The PDK used here is ASAP7 with modified .lib files: the timing, capacitance and power values were changed, while the .lef, .gds and wire RC files are unchanged. All results below are for the modified .lib, and differ from what the original PDK gives.

[config.mk]
export PLATFORM = asap7
export DESIGN_NAME = rfblackwidow_mem_req_drain_flat
export DESIGN_NICKNAME = d
export VERILOG_FILES = /design/src/rtl/rfblackwidow_mem_req_drain_if.sv /design/src/rtl/rfblackwidow_mem_req_drain.sv /design/src/flat_wrapper.sv
export SDC_FILE = /design/constraint.sdc
export NUM_CORES = 1
export LEC_CHECK = 0
export BC_NLDM_LIB_FILES = /design/modified/asap7sc7p5t_AO_RVT_FF_nldm_211120.lib /design/modified/asap7sc7p5t_INVBUF_RVT_FF_nldm_220122.lib /design/modified/asap7sc7p5t_OA_RVT_FF_nldm_211120.lib /design/modified/asap7sc7p5t_SIMPLE_RVT_FF_nldm_211120.lib /design/modified/asap7sc7p5t_SEQ_RVT_FF_nldm_220123.lib
export BUFFER_PORTS_ARGS = -buffer_cell BUFx2_ASAP7_75t_R
export CORE_ASPECT_RATIO = 1.2
export CORE_UTILIZATION = 40
export CORNER = BC
export DETAILED_ROUTE_END_ITERATION = 12
export PLACE_DENSITY_LB_ADDON = 0.3
export SYNTH_ARGS = -nofsm -noshare
export SYNTH_HDL_FRONTEND = slang
export SYNTH_SLANG_ARGS = --single-unit
[constraint.sdc]
# times in ps, capacitances in fF
create_clock -name clk -period 550 [get_ports clk]
set_input_delay 165 -clock clk [delete_from_list [all_inputs] [get_ports clk]]
set_output_delay 165 -clock clk [all_outputs]
set_load 2 [all_outputs]
[src/rtl/rfblackwidow_mem_req_drain_if.sv]
// Request record type plus the queue/bus/response bundle of the memory request drain.
// master = drain side, slave = environment (queue, bus fabric, response consumer).
package rfblackwidow_mem_req_pkg;
    localparam logic [3:0] MR_LOAD  = 4'h0;
    localparam logic [3:0] MR_LOADZ = 4'h1;
    localparam logic [3:0] MR_STORE = 4'h2;

    localparam logic [2:0] SZ_BYT   = 3'd0;
    localparam logic [2:0] SZ_WYDE  = 3'd1;
    localparam logic [2:0] SZ_TETRA = 3'd2;
    localparam logic [2:0] SZ_OCTA  = 3'd3;
    localparam logic [2:0] SZ_HEXI  = 3'd4;

    typedef struct packed {
        logic [7:0]   tid;
        logic [3:0]   func;
        logic [2:0]   size;
        logic [63:0]  adr;
        logic [127:0] dat;
    } MemoryRequest;
endpackage

interface rfblackwidow_mem_req_drain_if #(parameter int AWID = 32);
    import rfblackwidow_mem_req_pkg::*;

    MemoryRequest      req_i;
    logic              req_valid_i;
    logic              req_rd_o;
    logic              cyc_o;
    logic              stb_o;
    logic              we_o;
    logic [15:0]       sel_o;
    logic [AWID-1:0]   adr_o;
    logic [127:0]      dat_o;
    logic              ack_i;
    logic              err_i;
    logic [127:0]      dat_i;
    MemoryRequest      resp_o;
    logic              resp_valid_o;
    logic              resp_ready_i;
    logic              resp_err_o;
    logic              busy_o;

    modport master (
        input  req_i, req_valid_i, ack_i, err_i, dat_i, resp_ready_i,
        output req_rd_o, cyc_o, stb_o, we_o, sel_o, adr_o, dat_o,
               resp_o, resp_valid_o, resp_err_o, busy_o
    );

    modport slave (
        output req_i, req_valid_i, ack_i, err_i, dat_i, resp_ready_i,
        input  req_rd_o, cyc_o, stb_o, we_o, sel_o, adr_o, dat_o,
               resp_o, resp_valid_o, resp_err_o, busy_o
    );
endinterface

[src/rtl/rfblackwidow_mem_req_drain.sv]
// Pops one memory request at a time, runs a single bus cycle for it and presents the response.
// Latency: pop clock + one clock per bus wait + response clock (3 minimum); optional RFBW_MEM_REQ_DRAIN_TIMEOUT_EN bus timeout.
// Backpressure: no pop while busy; response held until resp_ready_i, bus held until ack_i/err_i.
module rfblackwidow_mem_req_drain
    import rfblackwidow_mem_req_pkg::*;
#(
    parameter int AWID = 32,
    parameter int TOUT = 16
) (
    input logic                          clk,
    input logic                          rst,
    rfblackwidow_mem_req_drain_if.master bus
);

    localparam logic [1:0] S_IDLE = 2'd0;
    localparam logic [1:0] S_BUS  = 2'd1;
    localparam logic [1:0] S_RESP = 2'd2;

    if (TOUT < 1 || TOUT > 255 || AWID < 5 || AWID > 64) begin : g_bad_param
        $error("rfblackwidow_mem_req_drain: TOUT must be 1..255 and AWID 5..64");
    end

    function automatic logic [15:0] f_lanes(input logic [2:0] sz);
        case (sz)
            SZ_BYT:   f_lanes = 16'h0001;
            SZ_WYDE:  f_lanes = 16'h0003;
            SZ_TETRA: f_lanes = 16'h000F;
            SZ_OCTA:  f_lanes = 16'h00FF;
            SZ_HEXI:  f_lanes = 16'hFFFF;
            default:  f_lanes = 16'h00FF;
        endcase
    endfunction

    logic [1:0]       r_state;
    MemoryRequest     r_resp;
    logic             r_err;
    logic             r_cyc;
    logic             r_we;
    logic [15:0]      r_sel;
    logic [AWID-1:0]  r_adr;
    logic [127:0]     r_dat;

    logic             w_func_ok;
    logic             w_tout;
    logic [15:0]      w_ld_lanes;
    logic [127:0]     w_ld_raw;
    logic [127:0]     w_ld_mask;
    logic             w_ld_sign;
    logic [127:0]     w_ld_dat;

    assign w_func_ok = (bus.req_i.func == MR_LOAD) || (bus.req_i.func == MR_LOADZ) ||
                       (bus.req_i.func == MR_STORE);

    // Load alignment: bring the addressed lane down to byte 0, keep only the access size.
    always_comb begin
        w_ld_mask  = '0;
        w_ld_lanes = f_lanes(r_resp.size);
        w_ld_raw   = bus.dat_i >> {r_resp.adr[3:0], 3'b000};
        for (int i = 0; i < 16; i++) begin
            w_ld_mask[i*8 +: 8] = {8{w_ld_lanes[i]}};
        end
        case (r_resp.size)
            SZ_BYT:   w_ld_sign = w_ld_raw[7];
            SZ_WYDE:  w_ld_sign = w_ld_raw[15];
            SZ_TETRA: w_ld_sign = w_ld_raw[31];
            SZ_HEXI:  w_ld_sign = w_ld_raw[127];
            default:  w_ld_sign = w_ld_raw[63];
        endcase
        w_ld_dat = w_ld_raw & w_ld_mask;
        if (r_resp.func == MR_LOAD && w_ld_sign) begin
            w_ld_dat = w_ld_dat | ~w_ld_mask;
        end
    end

`ifdef RFBW_MEM_REQ_DRAIN_TIMEOUT_EN
    logic [7:0] r_tcnt;

    always_ff @(posedge clk or negedge rst) begin
        if (!rst) begin
            r_tcnt <= 8'd0;
        end else if (r_state == S_IDLE) begin
            r_tcnt <= 8'd0;
        end else if (r_state == S_BUS && !bus.ack_i && !bus.err_i) begin
            r_tcnt <= r_tcnt + 8'd1;
        end
    end

    // Fires in the TOUT-th bus clock; an ack in that same clock still completes cleanly.
    assign w_tout = (r_state == S_BUS) && (r_tcnt == 8'(TOUT - 1));
`else
    assign w_tout = 1'b0;
`endif

    always_ff @(posedge clk or negedge rst) begin
        if (!rst) begin
            r_state <= S_IDLE;
            r_resp  <= '0;
            r_err   <= 1'b0;
            r_cyc   <= 1'b0;
            r_we    <= 1'b0;
            r_sel   <= 16'h0;
            r_adr   <= '0;
            r_dat   <= '0;
        end else begin
            case (r_state)
                S_IDLE: begin
                    if (bus.req_valid_i) begin
                        r_resp <= bus.req_i;
                        if (w_func_ok) begin
                            r_state <= S_BUS;
                            r_err   <= 1'b0;
                            r_cyc   <= 1'b1;
                            r_we    <= (bus.req_i.func == MR_STORE);
                            r_sel   <= f_lanes(bus.req_i.size) << bus.req_i.adr[3:0];
                            r_adr   <= {bus.req_i.adr[AWID-1:4], 4'h0};
                            r_dat   <= bus.req_i.dat << {bus.req_i.adr[3:0], 3'b000};
                        end else begin
                            r_state <= S_RESP;
                            r_err   <= 1'b1;
                        end
                    end
                end
                S_BUS: begin
                    if (bus.ack_i || bus.err_i || w_tout) begin
                        r_state <= S_RESP;
                        r_cyc   <= 1'b0;
                        r_we    <= 1'b0;
                        r_sel   <= 16'h0;
                        r_err   <= bus.err_i || (!bus.ack_i && w_tout);
                        if (bus.ack_i && !bus.err_i && !r_we) begin
                            r_resp.dat <= w_ld_dat;
                        end
                    end
                end
                S_RESP: begin
                    if (bus.resp_ready_i) begin
                        r_state <= S_IDLE;
                        r_err   <= 1'b0;
                    end
                end
                default: r_state <= S_IDLE;
            endcase
        end
    end

    // Pop is qualified by rst so a valid queue head cannot strobe while reset is held.
    assign bus.req_rd_o     = rst && (r_state == S_IDLE) && bus.req_valid_i;
    assign bus.cyc_o        = r_cyc;
    assign bus.stb_o        = r_cyc;
    assign bus.we_o         = r_we;
    assign bus.sel_o        = r_sel;
    assign bus.adr_o        = r_adr;
    assign bus.dat_o        = r_dat;
    assign bus.resp_o       = r_resp;
    assign bus.resp_valid_o = (r_state == S_RESP);
    assign bus.resp_err_o   = r_err;
    assign bus.busy_o       = (r_state != S_IDLE);

endmodule

[src/flat_wrapper.sv]
// flat-port wrapper written by rule: the top's interface ports become plain ports
module rfblackwidow_mem_req_drain_flat import rfblackwidow_mem_req_pkg::*;
#(
    parameter int AWID = 32,
    parameter int TOUT = 16
)
  (clk, rst, bus_req_i, bus_req_valid_i, bus_ack_i, bus_err_i, bus_dat_i, bus_resp_ready_i, bus_req_rd_o, bus_cyc_o, bus_stb_o, bus_we_o, bus_sel_o, bus_adr_o, bus_dat_o, bus_resp_o, bus_resp_valid_o, bus_resp_err_o, bus_busy_o);
  rfblackwidow_mem_req_drain_if #(.AWID(AWID)) bus_i ();
  input logic clk;
  input logic rst;
  input wire logic [$bits(bus_i.req_i)-1:0] bus_req_i;
  input wire logic [$bits(bus_i.req_valid_i)-1:0] bus_req_valid_i;
  input wire logic [$bits(bus_i.ack_i)-1:0] bus_ack_i;
  input wire logic [$bits(bus_i.err_i)-1:0] bus_err_i;
  input wire logic [$bits(bus_i.dat_i)-1:0] bus_dat_i;
  input wire logic [$bits(bus_i.resp_ready_i)-1:0] bus_resp_ready_i;
  output wire logic [$bits(bus_i.req_rd_o)-1:0] bus_req_rd_o;
  output wire logic [$bits(bus_i.cyc_o)-1:0] bus_cyc_o;
  output wire logic [$bits(bus_i.stb_o)-1:0] bus_stb_o;
  output wire logic [$bits(bus_i.we_o)-1:0] bus_we_o;
  output wire logic [$bits(bus_i.sel_o)-1:0] bus_sel_o;
  output wire logic [$bits(bus_i.adr_o)-1:0] bus_adr_o;
  output wire logic [$bits(bus_i.dat_o)-1:0] bus_dat_o;
  output wire logic [$bits(bus_i.resp_o)-1:0] bus_resp_o;
  output wire logic [$bits(bus_i.resp_valid_o)-1:0] bus_resp_valid_o;
  output wire logic [$bits(bus_i.resp_err_o)-1:0] bus_resp_err_o;
  output wire logic [$bits(bus_i.busy_o)-1:0] bus_busy_o;
  assign bus_i.req_i = bus_req_i;
  assign bus_i.req_valid_i = bus_req_valid_i;
  assign bus_i.ack_i = bus_ack_i;
  assign bus_i.err_i = bus_err_i;
  assign bus_i.dat_i = bus_dat_i;
  assign bus_i.resp_ready_i = bus_resp_ready_i;
  assign bus_req_rd_o = bus_i.req_rd_o;
  assign bus_cyc_o = bus_i.cyc_o;
  assign bus_stb_o = bus_i.stb_o;
  assign bus_we_o = bus_i.we_o;
  assign bus_sel_o = bus_i.sel_o;
  assign bus_adr_o = bus_i.adr_o;
  assign bus_dat_o = bus_i.dat_o;
  assign bus_resp_o = bus_i.resp_o;
  assign bus_resp_valid_o = bus_i.resp_valid_o;
  assign bus_resp_err_o = bus_i.resp_err_o;
  assign bus_busy_o = bus_i.busy_o;
  rfblackwidow_mem_req_drain #(.AWID(AWID), .TOUT(TOUT)) u_core (.clk(clk), .rst(rst), .bus(bus_i));
endmodule
[asap7_excerpts/config.mk]
# From asap7/config.mk (excerpt)
# A value set with ?= is a default, which the design's own settings replace.
export DONT_USE_CELLS          = *x1p*_ASAP7* *xp*_ASAP7*
export DONT_USE_CELLS          += SDF* ICG*
export IO_PLACER_H             ?= M4
export IO_PLACER_V             ?= M5
export PLACE_DENSITY ?= 0.60
export MIN_ROUTING_LAYER       ?= M2
export MIN_CLK_ROUTING_LAYER   ?= M4
export MAX_ROUTING_LAYER       ?= M7
[asap7_excerpts/tech.lef]
# From asap7/lef/asap7_tech_1x_201209.lef (excerpt)
LAYER M1
  TYPE ROUTING ;
  DIRECTION VERTICAL ;
  PITCH 0.036 ;
  WIDTH 0.018 ;
END M1
LAYER M2
  TYPE ROUTING ;
  DIRECTION HORIZONTAL ;
  WIDTH 0.018 ;
  PITCH 0.045 0.036 ;
END M2
LAYER M3
  TYPE ROUTING ;
  DIRECTION VERTICAL ;
  PITCH 0.036 ;
  WIDTH 0.018 ;
END M3
LAYER M4
  TYPE ROUTING ;
  DIRECTION HORIZONTAL ;
  PITCH 0.048 ;
  WIDTH 0.024 ;
END M4
LAYER M5
  TYPE ROUTING ;
  DIRECTION VERTICAL ;
  PITCH 0.048 ;
  WIDTH 0.024 ;
END M5
LAYER M6
  TYPE ROUTING ;
  DIRECTION HORIZONTAL ;
  PITCH 0.064 ;
  WIDTH 0.032 ;
END M6
LAYER M7
  TYPE ROUTING ;
  DIRECTION VERTICAL ;
  PITCH 0.064 ;
  WIDTH 0.032 ;
  TYPE ROUTING ;
  DIRECTION VERTICAL ;
END M7
# From asap7/lef/asap7sc7p5t_28_R_1x_220121a.lef (excerpt)
SITE asap7sc7p5t
  CLASS CORE ;
  SIZE 0.054 BY 0.270 ;
END asap7sc7p5t
[asap7_excerpts/setRC.tcl]
# From asap7/setRC.tcl (excerpt)
# Resistance in kohm and capacitance in fF, per um of wire. Final timing uses extracted values instead.
set_layer_rc -layer M2 -resistance 4.62311E-02 -capacitance 1.84542E-01
set_layer_rc -layer M3 -resistance 3.63251E-02 -capacitance 1.53955E-01
set_layer_rc -layer M4 -resistance 2.03083E-02 -capacitance 1.89434E-01
set_layer_rc -layer M5 -resistance 1.93005E-02 -capacitance 1.71593E-01
set_layer_rc -layer M6 -resistance 1.18619E-02 -capacitance 1.76146E-01
set_layer_rc -layer M7 -resistance 1.25311E-02 -capacitance 1.47030E-01
set_wire_rc -signal -resistance 3.23151E-02 -capacitance 1.73323E-01
set_wire_rc -clock -resistance 5.13971E-02 -capacitance 1.44549E-01
[asap7_excerpts/modified/cells.lib]
/* modified .lib (not the original values) */
/* Excerpt of the modified library that the flow read. It holds, for a selection of cell families,
   the type with the most total area after synthesis (run 1). It also covers part of the worst setup
   path after layout (run 1). Some of that path's arcs have their delay table, with only the index
   points near the path's slews and loads. The other tables are samples, cut to their first index
   points. Units and nominal conditions, the same in each file, are given once. Other cells,
   attributes and tables are omitted. */
/* /design/modified/asap7sc7p5t_AO_RVT_FF_nldm_211120.lib (modified) */
library (asap7sc7p5t_AO_RVT_FF_nldm_211120) {
  delay_model : table_lookup;
  capacitive_load_unit (1,ff);
  leakage_power_unit : "1pW";
  time_unit : "1ps";
  voltage_unit : "1V";
  nom_voltage : 0.77;
  lu_table_template (delay_template_7x7_x1) {
    variable_1 : input_net_transition;
    variable_2 : total_output_net_capacitance;
  }
  power_lut_template (power_template_7x7_x1) {
    variable_1 : input_transition_time;
    variable_2 : total_output_net_capacitance;
  }
  cell (AO21x1_ASAP7_75t_R) {
    area : 0.08748;
    leakage_power () {
      value : 94.3174;
    }
    pin (Y) {
      direction : output;
      function : "(A1 * A2) + (B)";
      timing () {
        related_pin : "A1";
        timing_sense : positive_unate;
        timing_type : combinational;
        cell_rise (delay_template_7x7_x1) {
          index_1 ("5, 10, 20");
          index_2 ("0.72, 1.44");
          values ( \
            "10.4597, 12.3893", \
            "11.2044, 13.1372", \
            "12.4375, 14.4056" \
          );
        }
      }
      internal_power () {
        related_pin : "B";
        when : "(!A1 * !A2)";
        rise_power (power_template_7x7_x1) {
          index_1 ("5, 10");
          index_2 ("0.72, 1.44, 2.88");
          values ( \
            "0.0747378, 0.0782538, 0.081303", \
            "0.0711492, 0.0740424, 0.0771984" \
          );
        }
      }
    }
    pin (A1) {
      direction : input;
      capacitance : 0.539407;
      rise_capacitance : 0.539407;
      fall_capacitance : 0.532089;
    }
    pin (A2) {
      direction : input;
      capacitance : 0.551731;
      rise_capacitance : 0.551731;
      fall_capacitance : 0.551581;
    }
    pin (B) {
      direction : input;
      capacitance : 0.551983;
      rise_capacitance : 0.545332;
      fall_capacitance : 0.551983;
    }
  }
}
/* /design/modified/asap7sc7p5t_INVBUF_RVT_FF_nldm_220122.lib (modified) */
library (asap7sc7p5t_INVBUF_RVT_FF_nldm_211120) {
  lu_table_template (delay_template_7x7_x1) {
    variable_1 : input_net_transition;
    variable_2 : total_output_net_capacitance;
  }
  power_lut_template (power_template_7x7_x1) {
    variable_1 : input_transition_time;
    variable_2 : total_output_net_capacitance;
  }
  cell (BUFx2_ASAP7_75t_R) {
    area : 0.0729;
    leakage_power () {
      value : 52.1872;
    }
    pin (Y) {
      direction : output;
      function : "A";
      timing () {
        related_pin : "A";
        timing_sense : positive_unate;
        timing_type : combinational;
        cell_rise (delay_template_7x7_x1) {
          index_1 ("5, 10, 20, 40");
          index_2 ("1.44, 2.88, 5.76, 11.52");
          values ( \
            "10.3947, 12.2681, 15.59, 21.8756", \
            "11.6438, 13.5123, 16.8363, 23.1207", \
            "13.8572, 15.7142, 19.0297, 25.3132", \
            "16.8623, 18.779, 22.1055, 28.449" \
          );
        }
      }
    }
    pin (A) {
      direction : input;
      capacitance : 0.54819;
      rise_capacitance : 0.54819;
      fall_capacitance : 0.547871;
    }
  }
  cell (INVx1_ASAP7_75t_R) {
    area : 0.04374;
    leakage_power () {
      value : 36.8563;
    }
    pin (Y) {
      direction : output;
      function : "!A";
      timing () {
        related_pin : "A";
        timing_sense : negative_unate;
        timing_type : combinational;
        cell_rise (delay_template_7x7_x1) {
          index_1 ("5, 10, 20");
          index_2 ("0.72, 1.44");
          values ( \
            "7.00136, 9.66353", \
            "8.99378, 11.9305", \
            "11.8134, 15.7143" \
          );
        }
      }
      internal_power () {
        related_pin : "A";
        rise_power (power_template_7x7_x1) {
          index_1 ("5, 10, 20");
          index_2 ("0.72, 1.44, 2.88");
          values ( \
            "0.135819, 0.139881, 0.143214", \
            "0.130771, 0.133215, 0.13569", \
            "0.132534, 0.133489, 0.134286" \
          );
        }
      }
    }
    pin (A) {
      direction : input;
      capacitance : 0.717902;
      rise_capacitance : 0.717862;
      fall_capacitance : 0.717902;
    }
  }
}
/* /design/modified/asap7sc7p5t_OA_RVT_FF_nldm_211120.lib (modified) */
library (asap7sc7p5t_OA_RVT_FF_nldm_211120) {
  lu_table_template (delay_template_7x7_x1) {
    variable_1 : input_net_transition;
    variable_2 : total_output_net_capacitance;
  }
  cell (OA211x2_ASAP7_75t_R) {
    area : 0.11664;
    leakage_power () {
      value : 59.3298;
    }
    pin (Y) {
      direction : output;
      function : "(A1 * B * C) + (A2 * B * C)";
      timing () {
        related_pin : "A1";
        timing_sense : positive_unate;
        timing_type : combinational;
        cell_rise (delay_template_7x7_x1) {
          index_1 ("5, 10, 20");
          index_2 ("1.44, 2.88, 5.76");
          values ( \
            "20.1334, 23.1332, 28.0879", \
            "21.6098, 24.5102, 29.4887", \
            "24.4526, 27.4233, 32.3831" \
          );
        }
      }
    }
    pin (A1) {
      direction : input;
      capacitance : 0.400463;
      rise_capacitance : 0.397113;
      fall_capacitance : 0.400463;
    }
    pin (A2) {
      direction : input;
      capacitance : 0.42211;
      rise_capacitance : 0.42185;
      fall_capacitance : 0.42211;
    }
    pin (B) {
      direction : input;
      capacitance : 0.323393;
      rise_capacitance : 0.323393;
      fall_capacitance : 0.318415;
    }
    pin (C) {
      direction : input;
      capacitance : 0.330973;
      rise_capacitance : 0.330973;
      fall_capacitance : 0.324965;
    }
  }
}
/* /design/modified/asap7sc7p5t_SIMPLE_RVT_FF_nldm_211120.lib (modified) */
library (asap7sc7p5t_SIMPLE_RVT_FF_nldm_250407) {
  lu_table_template (delay_template_7x7) {
    variable_1 : input_net_transition;
    variable_2 : total_output_net_capacitance;
  }
  cell (AND2x2_ASAP7_75t_R) {
    area : 0.08748;
    cell_leakage_power : 66.7143;
    leakage_power () {
      value : 66.7143;
    }
    pin (Y) {
      direction : output;
      function : "(A * B)";
      timing () {
        related_pin : "B";
        timing_sense : positive_unate;
        timing_type : combinational;
        cell_rise (delay_template_7x7) {
          index_1 ("20, 40, 80, 160");
          index_2 ("1.44, 2.88");
          values ( \
            "25.2099, 28.5838", \
            "29.97, 33.4121", \
            "36.1624, 39.6676", \
            "43.5614, 47.3615" \
          );
        }
      }
    }
    pin (A) {
      direction : input;
      capacitance : 0.644701;
      rise_capacitance : 0.644701;
      fall_capacitance : 0.631829;
    }
    pin (B) {
      direction : input;
      capacitance : 0.657793;
      rise_capacitance : 0.656798;
      fall_capacitance : 0.657793;
    }
  }
  cell (AND3x4_ASAP7_75t_R) {
    area : 0.20412;
    pin (Y) {
      direction : output;
      function : "(A * B * C)";
      timing () {
        related_pin : "C";
        timing_sense : positive_unate;
        timing_type : combinational;
        cell_rise (delay_template_7x7) {
          index_1 ("10, 20");
          index_2 ("23.04, 46.08, 92.16");
          values ( \
            "51.2926, 72.5953, 114.209", \
            "53.2251, 74.5118, 116.134" \
          );
        }
      }
    }
    pin (A) {
      direction : input;
      capacitance : 1.2372;
      rise_capacitance : 1.23488;
      fall_capacitance : 1.2372;
    }
    pin (B) {
      direction : input;
      capacitance : 1.18641;
      rise_capacitance : 1.18641;
      fall_capacitance : 1.14961;
    }
    pin (C) {
      direction : input;
      capacitance : 1.22686;
      rise_capacitance : 1.22686;
      fall_capacitance : 1.18879;
    }
  }
  cell (MAJx2_ASAP7_75t_R) {
    area : 0.13122;
    cell_leakage_power : 86.049;
    leakage_power () {
      value : 86.049;
    }
    pin (Y) {
      direction : output;
      function : "(A * B) + (A * C) + (B * C)";
      timing () {
        related_pin : "A";
        timing_sense : positive_unate;
        timing_type : combinational;
        cell_rise (delay_template_7x7) {
          index_1 ("5, 10, 20");
          index_2 ("1.44, 2.88, 5.76");
          values ( \
            "14.4014, 16.6295, 20.4411", \
            "15.653, 17.8777, 21.68", \
            "18.129, 20.347, 24.1405" \
          );
        }
      }
    }
    pin (A) {
      direction : input;
      capacitance : 0.679892;
      rise_capacitance : 0.679892;
      fall_capacitance : 0.679576;
    }
    pin (B) {
      direction : input;
      capacitance : 1.28822;
      rise_capacitance : 1.27684;
      fall_capacitance : 1.28822;
    }
    pin (C) {
      direction : input;
      capacitance : 1.10937;
      rise_capacitance : 1.10675;
      fall_capacitance : 1.10937;
    }
  }
  cell (NAND2x1_ASAP7_75t_R) {
    area : 0.08748;
    cell_leakage_power : 54.0369;
    leakage_power () {
      value : 54.0369;
    }
    pin (Y) {
      direction : output;
      function : "(!A) + (!B)";
      timing () {
        related_pin : "A";
        timing_sense : negative_unate;
        timing_type : combinational;
        cell_rise (delay_template_7x7) {
          index_1 ("5, 10, 20");
          index_2 ("0.72, 1.44");
          values ( \
            "6.04885, 7.61062", \
            "7.3273, 8.8984", \
            "9.58955, 11.4589" \
          );
        }
      }
    }
    pin (A) {
      direction : input;
      capacitance : 0.830815;
      rise_capacitance : 0.830815;
      fall_capacitance : 0.804889;
    }
    pin (B) {
      direction : input;
      capacitance : 0.832023;
      rise_capacitance : 0.830784;
      fall_capacitance : 0.832023;
    }
  }
  cell (NOR2x1_ASAP7_75t_R) {
    area : 0.08748;
    cell_leakage_power : 50.9189;
    leakage_power () {
      value : 50.9189;
    }
    pin (Y) {
      direction : output;
      function : "(!A * !B)";
      timing () {
        related_pin : "A";
        timing_sense : negative_unate;
        timing_type : combinational;
        cell_rise (delay_template_7x7) {
          index_1 ("5, 10");
          index_2 ("0.72, 1.44");
          values ( \
            "5.14832, 6.5817", \
            "6.07307, 7.5522" \
          );
        }
      }
    }
    pin (A) {
      direction : input;
      capacitance : 1.15481;
      rise_capacitance : 1.11592;
      fall_capacitance : 1.15481;
    }
    pin (B) {
      direction : input;
      capacitance : 1.17044;
      rise_capacitance : 1.17044;
      fall_capacitance : 1.16836;
    }
  }
  cell (OR3x1_ASAP7_75t_R) {
    area : 0.08748;
    cell_leakage_power : 40.7718;
    leakage_power () {
      value : 40.7718;
    }
    pin (Y) {
      direction : output;
      function : "(A) + (B) + (C)";
      timing () {
        related_pin : "A";
        timing_sense : positive_unate;
        timing_type : combinational;
        cell_rise (delay_template_7x7) {
          index_1 ("5, 10");
          index_2 ("0.72, 1.44");
          values ( \
            "7.48915, 9.04958", \
            "8.54415, 10.1066" \
          );
        }
      }
    }
    pin (A) {
      direction : input;
      capacitance : 0.483734;
      rise_capacitance : 0.483734;
      fall_capacitance : 0.482826;
    }
    pin (B) {
      direction : input;
      capacitance : 0.453758;
      rise_capacitance : 0.44508;
      fall_capacitance : 0.453758;
    }
    pin (C) {
      direction : input;
      capacitance : 0.478238;
      rise_capacitance : 0.468541;
      fall_capacitance : 0.478238;
    }
  }
  cell (TIEHIx1_ASAP7_75t_R) {
    area : 0.04374;
    cell_leakage_power : 0.553501;
    leakage_power () {
      value : 0.553501;
    }
    pin (H) {
      direction : output;
      function : "1";
    }
  }
}
/* /design/modified/asap7sc7p5t_SEQ_RVT_FF_nldm_220123.lib (modified) */
library (asap7sc7p5t_SEQ_RVT_FF_nldm_220123) {
  lu_table_template (delay_template_7x7) {
    variable_1 : input_net_transition;
    variable_2 : total_output_net_capacitance;
  }
  power_lut_template (passive_power_template_7x1) {
    variable_1 : input_transition_time;
  }
  cell (DFFASRHQNx1_ASAP7_75t_R) {
    area : 0.37908;
    leakage_power () {
      value : 196.391;
    }
    pin (QN) {
      direction : output;
      function : "IQN";
      timing () {
        related_pin : "CLK";
        timing_sense : non_unate;
        timing_type : rising_edge;
        cell_rise (delay_template_7x7) {
          index_1 ("5, 10");
          index_2 ("0.72, 1.44");
          values ( \
            "46.9188, 51.4043", \
            "48.8429, 53.3413" \
          );
        }
      }
    }
    pin (CLK) {
      direction : input;
      capacitance : 0.483026;
      rise_capacitance : 0.483026;
      fall_capacitance : 0.48284;
      internal_power () {
        when : "(!D * !RESETN * !SETN * !QN)";
        rise_power (passive_power_template_7x1) {
          index_1 ("5, 10, 20");
          values ( \
            "0.18732, 0.18461, 0.181984" \
          );
        }
      }
    }
    pin (D) {
      direction : input;
      capacitance : 0.598492;
      rise_capacitance : 0.598492;
      fall_capacitance : 0.595691;
    }
    pin (RESETN) {
      direction : input;
      capacitance : 0.770793;
      rise_capacitance : 0.770793;
      fall_capacitance : 0.768291;
    }
    pin (SETN) {
      direction : input;
      capacitance : 1.11788;
      rise_capacitance : 1.11563;
      fall_capacitance : 1.11788;
    }
    ff (IQN,IQNN) {
      clear : "!SETN";
      clocked_on : "CLK";
      next_state : "!D";
      preset : "!RESETN";
    }
  }
}
The following results are with the modified .lib, not the original.
Word level (Yosys, flattened, before mapping)
Cells that the tools add are included.
{"block": "op_classes", "n_eq_ne": 15, "n_shift": 3, "mux": 32, "bitwise": 3, "n_reduce_logical": 24}
{"op": "$mux W128", "n": 4}
{"op": "$pmux W128 S2", "n": 1}
{"op": "$and A128 B128 Y128", "n": 1}
{"op": "$not A128 Y128", "n": 1}
{"op": "$or A128 B128 Y128", "n": 1}
{"op": "$pmux W16 S4", "n": 2}
{"op": "$shl A128 B7 Y128", "n": 1}
{"op": "$shr A128 B7 Y128", "n": 1}
{"op": "$mux W16", "n": 6}
{"op": "$pmux W16 S2", "n": 1}
{"op": "$shl A16 B4 Y16", "n": 1}
{"op": "$reduce_and A4 Y1", "n": 3}
{"op": "$mux W1", "n": 9}
{"op": "$logic_not A4 Y1", "n": 2}
{"op": "$mux W2", "n": 4}
{"op": "$eq A3 B1 Y1 const B", "n": 2}
{"op": "$eq A3 B2 Y1 const B", "n": 2}
{"op": "$eq A3 B3 Y1 const B", "n": 2}
{"op": "$logic_not A3 Y1", "n": 2}
{"op": "$ne A2 B1 Y1 const B", "n": 3}
{"op": "$pmux W2 S3", "n": 1}
{"op": "$reduce_and A3 Y1", "n": 2}
{"op": "$logic_and A1 B1 Y1", "n": 5}
{"op": "$eq A4 B1 Y1 const B", "n": 1}
{"op": "13 further kinds", "n": 19}
{"block": "totals", "ff_bits": 384, "inputBits": 341, "out_inout_bits": 390, "elab_cells": 89}

Logic depth before layout (Yosys ltp)
Gate-level depths: netlist (run 1).
{"block": "depth", "ltp_word": 10, "mapped_depth": 13, "mapped_depth_nobuf": 8}

Worst setup path before layout (run 1)
OpenSTA, ideal clock, no wires.
{"block": "synth_path", "kind": "input-to-output", "start": "input port bus_req_valid_i", "end": "output port bus_req_rd_o", "t_arrival_ps": 269.7, "required_time_ps": 385.0, "path_slack_ps": 115.3, "cell_stages": 5, "path_buffers": 3, "path_cell_list": "AND3x1 -> BUFx2 -> BUFx2 -> BUFx2 -> AND2x2"}
{"block": "synth_via", "elab_chain_len": 1}
{"element": "start, declared", "line": "flat_wrapper.sv:12", "text": "input wire logic [$bits(bus_i.req_valid_i)-1:0] bus_req_valid_i;"}
{"element": "$logic_and A1 B1 Y1", "line": "rfblackwidow_mem_req_drain.sv:147", "text": "assign bus.req_rd_o = rst && (r_state == S_IDLE) && bus.req_valid_i;"}
{"element": "end, declared", "line": "flat_wrapper.sv:17", "text": "output wire logic [$bits(bus_i.req_rd_o)-1:0] bus_req_rd_o;"}
Every way passes these cells.

Final worst setup path (run 1)
Same ends and word-level chain as after synthesis.

Use of the excerpt's cells after synthesis (run 1)
{"lib_cell": "DFFASRHQNx1", "n": 384, "total_area_um2": 145.567}
{"lib_cell": "AO21x1", "n": 369, "total_area_um2": 32.280}
{"lib_cell": "INVx1", "n": 597, "total_area_um2": 26.113}
{"lib_cell": "OA211x2", "n": 221, "total_area_um2": 25.777}
{"lib_cell": "NAND2x1", "n": 290, "total_area_um2": 25.369}
{"lib_cell": "AND2x2", "n": 270, "total_area_um2": 23.620}
{"lib_cell": "BUFx2", "n": 313, "total_area_um2": 22.818}
{"lib_cell": "NOR2x1", "n": 107, "total_area_um2": 9.360}
{"lib_cell": "OR3x1", "n": 75, "total_area_um2": 6.561}
{"lib_cell": "MAJx2", "n": 1, "total_area_um2": 0.131}
{"lib_cell": "TIEHIx1", "n": 1, "total_area_um2": 0.044}
{"lib_cell": "other types (28)", "n": 924, "total_area_um2": 113.666}
{"lib_cell": "all cells", "n": 3552, "total_area_um2": 431.306}

Cell delays on the worst setup path of the routed design (run 1)
Extracted parasitics: loads include the wires, and delays are computed at the effective capacitance, not at the whole load.
{"block": "layout_path_start", "kind": "input-to-output", "input_arrival_ps": 165.0}
{"lib_cell": "BUFx2", "pins": "A to Y", "edges": "rise to rise", "input_wire_delay_ps": 0.1, "input_transition_ps": 0.2, "load_fF": 4.48, "cell_delay_ps": 12.2}
{"lib_cell": "AND3x4", "pins": "C to Y", "edges": "rise to rise", "input_wire_delay_ps": 1.5, "input_transition_ps": 15.0, "load_fF": 27.78, "cell_delay_ps": 50.4}
{"lib_cell": "AND2x2", "pins": "B to Y", "edges": "rise to rise", "input_wire_delay_ps": 9.1, "input_transition_ps": 77.3, "load_fF": 0.95, "cell_delay_ps": 34.5}
{"lib_cell": "BUFx2", "pins": "A to Y", "edges": "rise to rise", "input_wire_delay_ps": 0.1, "input_transition_ps": 11.9, "load_fF": 2.18, "cell_delay_ps": 13.0}
{"block": "layout_capture", "t_arrival_ps": 286.0, "required_time_ps": 385.0, "path_slack_ps": 99.0}

The following results are with the modified .lib, not the original.
==> results of run 1 <==
## logic make-up after synthesis
kind of cell	synth area share
AO/OA/AOI/OAI	0.338
adder cells (fa/ha/maj)	0.000304
buffers and inverters	0.119
AND/OR/NAND/NOR	0.205
other	0.000203
flip-flops	0.338
## through the flow
| stage | power [uW] | worst slack [ps] | hold slack, ps | instance area [sq um] | cells |
|---|---|---|---|---|---|
| floorplan | 2800 | 115 | 43.9 | 448 | 3938 |
| CTS | 4240 | 102 | 46.0 | 500 | 4746 |
| global placement | 3540 | 102 | 45.1 | 491 | 4708 |
| finish | 4300 | 99.0 | 45.9 | 501 | 4748 |
| global route | 4430 | 96.6 | 47.1 | 501 | 4748 |
| detailed placement | 3550 | 101 | 45.8 | 491 | 4708 |
## per-layer routing
metal | vias up | track usage | wire length [um]
M4 | 676 | 0.0685 | 2760
M7 | - | 0.00146 | 17
M6 | 6 | 0 | 13
M2 | 21787 | 0.365 | 5640
M3 | 3859 | 0.306 | 7700
M5 | 12 | 0.0622 | 1150
M1 | 13308 | - | -
## power groups by stage
stage	clock network, uW	logic [uW]	registers (uW)
2_1_floorplan	0	1850	949
3_3_place_gp	0	2560	985
3_5_place_dp	0	2570	984
4_1_cts	692	2570	978
5_1_grt	723	2710	994
6_report	693	2630	980
## area by class of cell
type                    instances  area share
multi-input cells            2236       0.468
tie cells                     388      0.0339
inverters                     599      0.0526
flip-flops and latches        384       0.291
clock buffers                  28      0.0157
repair buffers                772       0.117
well taps                     331      0.0193
clock inverters                10     0.00294
## path summary, 6_finish.rpt
| kind | startpoint | endpoint | slack, ps | cells past startpoint |
|---|---|---|---|---|
| min in group asynchronous | rst | u_core.bus.resp_o[40] | 96 | 1 |
| setup reg to reg | u_core.bus.resp_o[131] | u_core.bus.resp_o[92] | 123 | 9 |
| setup / recovery | bus_req_valid_i | bus_req_rd_o | 99 | 4 |
| hold reg to reg | u_core.bus.dat_o[13] | u_core.bus.dat_o[13] | 46 | 1 |
| max in group asynchronous | rst | u_core.bus.dat_o[67] | 263 | 3 |
| hold / removal | u_core.bus.dat_o[13] | u_core.bus.dat_o[13] | 46 | 1 |
## layout by cell type (no fill, tap or decap), types with 4 or more instances in the layout
cell type,n
AND2x2,268
AND2x4,4
AND3x1,189
AO21x1,369
AO221x1,36
AO22x1,74
AO32x1,16
AOI211x1,10
AOI21x1,129
AOI221x1,121
AOI22x1,8
BUFx16f,24
BUFx2,725
BUFx3,30
BUFx6f,16
DFFASRHQNx1,384
INVx1,593
INVx2,4
INVx3,5
NAND2x1,288
NOR2x1,107
OA211x2,221
OA21x2,151
OA222x2,6
OA22x2,4
OAI21x1,40
OAI22x1,37
OR2x2,57
OR3x1,75
OR4x1,11
TIEHIx1,384
TIELOx1,4
## flip-flops by register name, summed over array words and instances (netlist names)
signal and flops:
u_core.bus.resp_o 207, u_core.bus.sel_o 16, u_core.bus.resp_err_o 1, u_core.bus.cyc_o 1, u_core.r_state 2, u_core.bus.we_o 1, u_core.bus.dat_o 128, u_core.bus.adr_o 28
## synthesized netlist by cell type (2+ instances only)
cell and n:
AND3x1 190, OAI22x1 37, AND2x4 2, BUFx6f 11
AO21x1 369, OA222x2 6, OA211x2 221, AND4x1 3
AOI211x1 10, OA21x2 151, OR4x1 11, OAI21x1 40
AO32x1 16, NAND2x1 290, AO222x2 2, AND2x2 270
NOR2x1 107, INVx1 597, AOI21x1 129, OA33x2 2
AO22x1 74, OR3x1 75, DFFASRHQNx1 384, AOI221x1 121
BUFx2 313, OR2x2 57, AOI22x1 8, OA22x2 4
BUFx3 7, AO221x1 36
==> run_results.csv, run 1 <==
group,metric,value,unit
outcome,outcome,"complete, but fails checks",
outcome,violations,"max-slew violations",
critical_path,cp_top_family,"simple AND/OR/NAND/NOR gates",
final_layout,nNetsFinal,4743,
run,max-cap-violations,0,
critical_path,critPathMaxStageDelay,50,ps
critical_path,path_cells,"BUFx2, AND3x4, AND2x2, BUFx2",
clock_tree,cts.sinks,384,
route,dr.pass1.iters,4,
timing,rsz0062_at_grt,"false",
place,dp.final_hpwl,13.7,mm
timing,min_period_over_period,0.820,
timing,setup_violations,0,
floorplan,die_h,38.0,um
clock_tree,cts_tree,"built",
synth,synth.area.top_cells,"DFFASRHQNx1 (34%), AO21x1 (7.5%), INVx1 (6.1%)",
timing,slew_viol_final,42,
timing,fin_tns_setup,0,ps
clock_tree,clk_pin_slew_worst_paths,14,ps
critical_path,cp.arrival,286,ps
route,wl_per_cell,3.64,um
grt,grt_pass1_wl,23.2,mm
timing,finalClockSkew,8.15,ps
synth,yosysUniqueCellTypes,39,
floorplan,start_util,0.405,
min_path,hold_path_class,"reg -> reg",
critical_path,cp_common_cell,"BUFx2",
critical_path,required,385,ps
grt,grt_pass1_vias,32239,
synth,ys_warn_count,1,
route,totalWireLength,17.3,mm
synth,synthCells,3552,
timing,max_freq,2220,MHz
clock_tree,htree_levels,1,
clock_tree,clockBufferDepth,3,
final_layout,layout-drive-gt1-share,0.348,
route,vias,39648,
place,port_buffers,726,
pwr,power.density,8580,nW/um^2
final_layout,multi_input_area,235,sq um
critical_path,criticalPathCategory,"in -> out",
timing,fin_crit,451,ps
route,ant_nets,0,
timing,tightest_slew,329,ps
floorplan,die_w,32.0,um
critical_path,crit_path_start_kind,"input port",
route,initialDrtViolationCount,1343,
critical_path,critical_path_buf_inv_count,2,
pwr,ir_drop,3.79,mV
clock_tree,clk_latency,61,ps
clock_tree,root_buffer,"BUFx8",
pwr,power_switching,2190,uW
synth,synth_top_area_share,0.338,
synth,async_flop_share,1.00,
critical_path,end_kind,"output port",
critical_path,crit_fanout,32,
clock_tree,postCtsSetupRepairBufs,0,
synth,synth_ff_type,"DFFASRHQNx1",
synth,yosysTopAreaCell,"DFFASRHQNx1",
final_layout,fin_util,0.470,
floorplan,io_pins,731,
floorplan,rows,132,
final_layout,fillers,5933,
pwr,clkPwrFrac,0.161,
place,place_congestion,0.660,
floorplan,dieArea,1210,sq um
critical_path,cp_slowest_cell,"AND3x4",
synth,synth_area,431,sq um
grt,grt.overflow.total,0,
pwr,seqPwrFrac,0.228,
timing,hold_viol_final,0,
floorplan,core_area,1070,sq um
synth,syn-mean-instance-area,0.121,sq um
synth,yosys_register_bits,384,
final_layout,ff_latch_area,146,sq um
final_layout,antenna_cells,0,
clock_tree,ctsResizeCount,0,
route,viasPerCell,8.35,
grt,track_usage,0.162,
final_layout,areaGrowthSynthToFinish,16.2,%
clock_tree,cts-buffers-inserted,21,
grt,grt_max_degree,172,
clock_tree,hold_buffers,0,
pwr,comb_power_share,0.611,
pwr,leakage,0.206,uW
route,drc,0,
pwr,internal_power,2110,uW
pwr,switching_share,0.508,
synth,yosysSeqAreaShare,0.338,
timing,slew_headroom,-0.0283,
No activity file was read; power rests on OpenSTA's default activity.
==> inputs of run 2 (changes only) <==
clock period = 430 ps   (was 550 ps; I/O delays follow)
The following results are with the modified .lib, not the original.
==> run_results.csv, run 2 (synthesized netlist as in run 1, its figures left out) <==
group,metric,value,unit
final_layout,fin_area,501,sq um
timing,rsz0062_at_grt,"false",
floorplan,start_util,0.405,
pwr,seqPwrFrac,0.235,
clock_tree,hold_buffers,0,
grt,grt.overflow.total,0,
pwr,total_power,5380,uW
final_layout,layout_common_cells,"BUFx2 (729), INVx1 (593), DFFASRHQNx1 (384), TIEHIx1 (384), AO21x1 (369)",
pwr,power.density,10700,nW/um^2
clock_tree,htree_levels,1,
pwr,comb_power_share,0.618,
pwr,ir_drop,3.79,mV
critical_path,crit_fanout,20,
route,dr.pass1.iters,5,
timing,min_period_over_period,0.891,
grt,grt_max_degree,120,
grt,grt_pass1_wl,23.3,mm
floorplan,core_area,1070,sq um
final_layout,layout-drive-gt1-share,0.351,
clock_tree,root_buffer,"BUFx8",
place,dp.cells,4732,
route,wl_per_cell,3.65,um
pwr,leakage,0.206,uW
critical_path,cp.arrival,254,ps
floorplan,rows,132,
pwr,switching_share,0.516,
timing,max_freq,2610,MHz
route,m2_length,5.65,mm
place,postPlaceCellArea,493,sq um
route,ant_nets,0,
final_layout,final_common_cell,"BUFx2",
timing,slew_viol_final,0,
route,totalWireLength,17.4,mm
place,dp.final_hpwl,14.1,mm
route,route.m4.wl,2.84,mm
timing,fin_crit,383,ps
critical_path,crit_path_start_kind,"flop",
route,wl_m3,7.87,mm
route,top_layer_used,"M7",
route,viasPerCell,8.35,
route,drc,0,
route,vias,39773,
timing,whs,45.6,ps
route,initialDrtViolationCount,1219,
final_layout,nNetsFinal,4765,
clock_tree,ctsResizeCount,0,
clock_tree,cts-buffers-inserted,21,
critical_path,required,301,ps
final_layout,areaGrowthSynthToFinish,16.2,%
timing,tightest_slew,209,ps
floorplan,io_pins,731,
clock_tree,postCtsSetupRepairBufs,0,
place,place_congestion,0.670,
final_layout,largest_register_ffs,207,
clock_tree,clk_latency,57,ps
grt,grt_pass1_vias,32452,
run,max-cap-violations,0,
grt,track_usage,0.163,
min_path,hold_path_class,"reg -> reg",
timing,fin_tns_setup,0,ps
floorplan,die_w,32.0,um
clock_tree,cts_tree,"built",
clock_tree,clockBufferDepth,3,
timing,finalClockSkew,5.28,ps
pwr,clkPwrFrac,0.147,
floorplan,die_h,38.0,um
timing,hold_viol_final,0,
clock_tree,clk_pin_slew_worst_paths,14,ps
critical_path,end_kind,"output port",
final_layout,stdcell_count,4766,
outcome,outcome,"finished clean",
final_layout,antenna_cells,0,
critical_path,criticalPathCategory,"reg -> out",
floorplan,dieArea,1210,sq um
timing,slew_headroom,0.348,
pwr,power_switching,2770,uW
clock_tree,cts.sinks,384,
timing,setup_violations,0,
place,port_buffers,726,
pwr,internal_power,2600,uW
## run 2: changes by cell type in the layout (fill, tap and decap cells not counted), sizes merged
| cell | previous run | this run |
|---|---|---|
| CKINVDC | 2 | 1 |
| INV | 607 | 605 |
| BUF | 800 | 821 |
## run 2: metal layers
layer,GRT usage,up-vias
M5,0.0532,23
M2,0.372,21749
M4,0.0657,643
M6,0.00116,8
M7,0.00324,-
M3,0.312,4002
M1,-,13348
## run 2: critical path, cell delays in order, from the launching register on
cell and delay, ps:
DFFASRHQNx1 85, AND3x4 61, AND2x2 32, BUFx2 14
## run 2: final timing paths
kind / startpoint / end / slack (ps) / cells after the start
hold / removal: u_core.bus.dat_o[12] / u_core.bus.dat_o[12] / 46 / 1
max in group asynchronous: rst / u_core.bus.resp_o[156] / 234 / 3
hold reg to reg: u_core.bus.dat_o[12] / u_core.bus.dat_o[12] / 46 / 1
setup reg to reg: u_core.bus.resp_o[128] / u_core.bus.resp_o[13] / 72 / 9
setup / recovery: u_core.r_state[1] / bus_req_rd_o / 47 / 3
min in group asynchronous: rst / u_core.bus.resp_o[32] / 55 / 1
## run 2: power by group through the flow
| stage | Sequential (uW) | Combinational [uW] | Clock, uW |
|---|---|---|---|
| floorplan | 1210 | 2360 | 0 |
| CTS | 1260 | 3280 | 786 |
| global placement | 1270 | 3270 | 0 |
| global route | 1280 | 3440 | 823 |
| detailed placement | 1270 | 3280 | 0 |
| finish | 1260 | 3320 | 791 |
## run 2: cell type report
cell class	count	area (sq um)
repair buffers	794	60.1
clock buffers	27	6.78
flip-flops and latches	384	146
fillers	5943	565
well taps	331	9.65
multi-input cells	2236	235
tie cells	388	17.0
clock inverters	7	0.860
inverters	599	26.4
## run 2: per-stage QoR
step | setup WS, ps | util
floorplan | 67.3 | -
global route | 35.6 | 0.470
global placement | 58.9 | 0.463
CTS | 47.1 | 0.470
detailed placement | 58.0 | 0.463
finish | 46.8 | 0.470
==> inputs of run 3 (changes only) <==
PLACE_DENSITY_LB_ADDON = default   (was 0.3)
The following results are with the modified .lib, not the original.
==> run_results.csv, run 3 (synthesized netlist as in run 1, its figures left out) <==
group,metric,value,unit
outcome,outcome,"finished clean",
floorplan,core_area,1070,sq um
route,wl_per_cell,3.74,um
floorplan,die_h,38.0,um
timing,slew_headroom,0.0534,
timing,fin_tns_setup,0,ps
route,viasPerCell,8.36,
pwr,comb_power_share,0.614,
final_layout,fin_area,502,sq um
critical_path,critPathMaxStageDelay,67,ps
min_path,hold_path_class,"reg -> reg",
floorplan,die_w,32.0,um
pwr,power_switching,2830,uW
critical_path,rr_worst_depth,8,
timing,tightest_slew,303,ps
timing,slew_viol_final,0,
timing,max_freq,2590,MHz
place,port_buffers,726,
final_layout,multi_input_area,235,sq um
grt,grt_pass1_wl,24.0,mm
critical_path,path_cells,"BUFx6f, OA211x2, OA211x2, OR4x1, OA21x2, AO31x2, OA21x2, AOI221x1",
pwr,power.density,10900,nW/um^2
timing,setup_violations,0,
pwr,ir_drop,4.80,mV
min_path,hold_start,"u_core.bus.dat_o[10]",
final_layout,ff_latch_area,146,sq um
min_path,worstHoldPathCells,1,
clock_tree,hold_buffers,0,
critical_path,reg2reg_from,"u_core.bus.resp_o[128]",
critical_path,end_kind,"flop",
floorplan,start_util,0.405,
grt,grt.overflow.total,0,
timing,hold_viol_final,0,
critical_path,criticalPathCategory,"reg -> reg",
route,initialDrtViolationCount,1226,
place,postPlaceCellArea,494,sq um
place,place_congestion,0.672,
critical_path,cp_top_family,"compound AO/OA/AOI/OAI gates",
final_layout,nNetsFinal,4769,
clock_tree,ctsResizeCount,0,
pwr,internal_power,2650,uW
timing,finalClockSkew,6.92,ps
critical_path,crit_fanout,132,
pwr,clkPwrFrac,0.155,
final_layout,layout-drive-gt1-share,0.352,
clock_tree,postCtsSetupRepairBufs,0,
final_layout,layout_common_cells,"BUFx2 (727), INVx1 (593), DFFASRHQNx1 (384), TIEHIx1 (384), AO21x1 (369)",
place,dp.final_hpwl,14.3,mm
route,totalWireLength,17.9,mm
pwr,switching_share,0.516,
clock_tree,clk_pin_slew_worst_paths,14,ps
pwr,total_power,5480,uW
critical_path,critical_path_buf_inv_count,1,
floorplan,io_pins,731,
critical_path,crit_path_start_kind,"flop",
final_layout,fillers,6161,
clock_tree,clockBufferDepth,3,
final_layout,areaGrowthSynthToFinish,16.5,%
timing,rsz0062_at_grt,"false",
clock_tree,htree_levels,1,
grt,grt_pass1_vias,32483,
critical_path,cp.arrival,426,ps
final_layout,antenna_cells,0,
route,dr.pass1.iters,4,
timing,min_period_over_period,0.898,
clock_tree,cts-buffers-inserted,21,
pwr,seqPwrFrac,0.232,
grt,grt_max_degree,133,
pwr,leakage,0.206,uW
floorplan,dieArea,1210,sq um
critical_path,cp_slowest_cell,"OA211x2",
route,vias,39890,
clock_tree,cts_tree,"built",
run,max-cap-violations,0,
route,drc,0,
floorplan,rows,132,
grt,track_usage,0.169,
clock_tree,cts.sinks,384,
timing,fin_crit,386,ps
critical_path,cp-startpoint,"u_core.bus.resp_o[128]",
final_layout,final_common_cell,"BUFx2",
final_layout,largest_register_ffs,207,
clock_tree,clk_latency,61,ps
critical_path,required,470,ps
route,ant_nets,0,
clock_tree,root_buffer,"BUFx8",
critical_path,path_depth,8,
==> run 3: final timing paths <==
check,end,slack [ps]
setup / recovery,u_core.bus.resp_o[33],44
hold / removal,u_core.bus.dat_o[10],46
setup reg to reg,u_core.bus.resp_o[33],44
hold reg to reg,u_core.bus.dat_o[10],46
max in group asynchronous,u_core.bus.dat_o[119],208
min in group asynchronous,u_core.bus.resp_o[42],46
==> run 3: worst reg2reg max path, stage delays in order, from the launching register on <==
cell         delay (ps)
DFFASRHQNx1          66
BUFx6f               25
OA211x2              99
OA211x2              25
OR4x1                22
OA21x2               20
AO31x2               18
OA21x2               54
AOI221x1             37
==> run 3: layer usage <==
layer	vias to the layer above	track usage	wire length, um
M7	-	0.00242	28
M6	4	0.000303	14
M5	8	0.0690	1240
M4	645	0.0585	2440
M3	3646	0.319	8030
M2	22229	0.384	6110
M1	13358	-	-
==> run 3: stage by stage <==
step	cells	utilization	hold WS, ps	worst slack [ps]
after detailed placement	4736	0.463	45.3	66.5
after floorplan	3938	-	43.9	67.3
after global routing	4772	0.471	46.0	42.7
after global placement	4736	0.463	45.6	69.1
after CTS	4772	0.471	45.1	50.5
final	4772	0.471	45.7	44.0
==> run 3: area by class of cell <==
| cell class | instances | area share |
|---|---|---|
| Clock inverter | 8 | 0.00276 |
| Tap cell | 331 | 0.0192 |
| Tie cell | 388 | 0.0338 |
| Multi-Input combinational cell | 2236 | 0.467 |
| Clock buffer | 28 | 0.0147 |
| Sequential cell | 384 | 0.290 |
| Timing Repair Buffer | 798 | 0.120 |
| Inverter | 599 | 0.0525 |
==> run 3: power groups by stage <==
stage / Sequential, uW / Clock [uW] / Combinational [uW]
CTS: 1270 / 844 / 3310
floorplan: 1210 / 0 / 2360
global placement: 1280 / 0 / 3300
detailed placement: 1270 / 0 / 3300
global route: 1290 / 880 / 3470
finish: 1270 / 846 / 3360
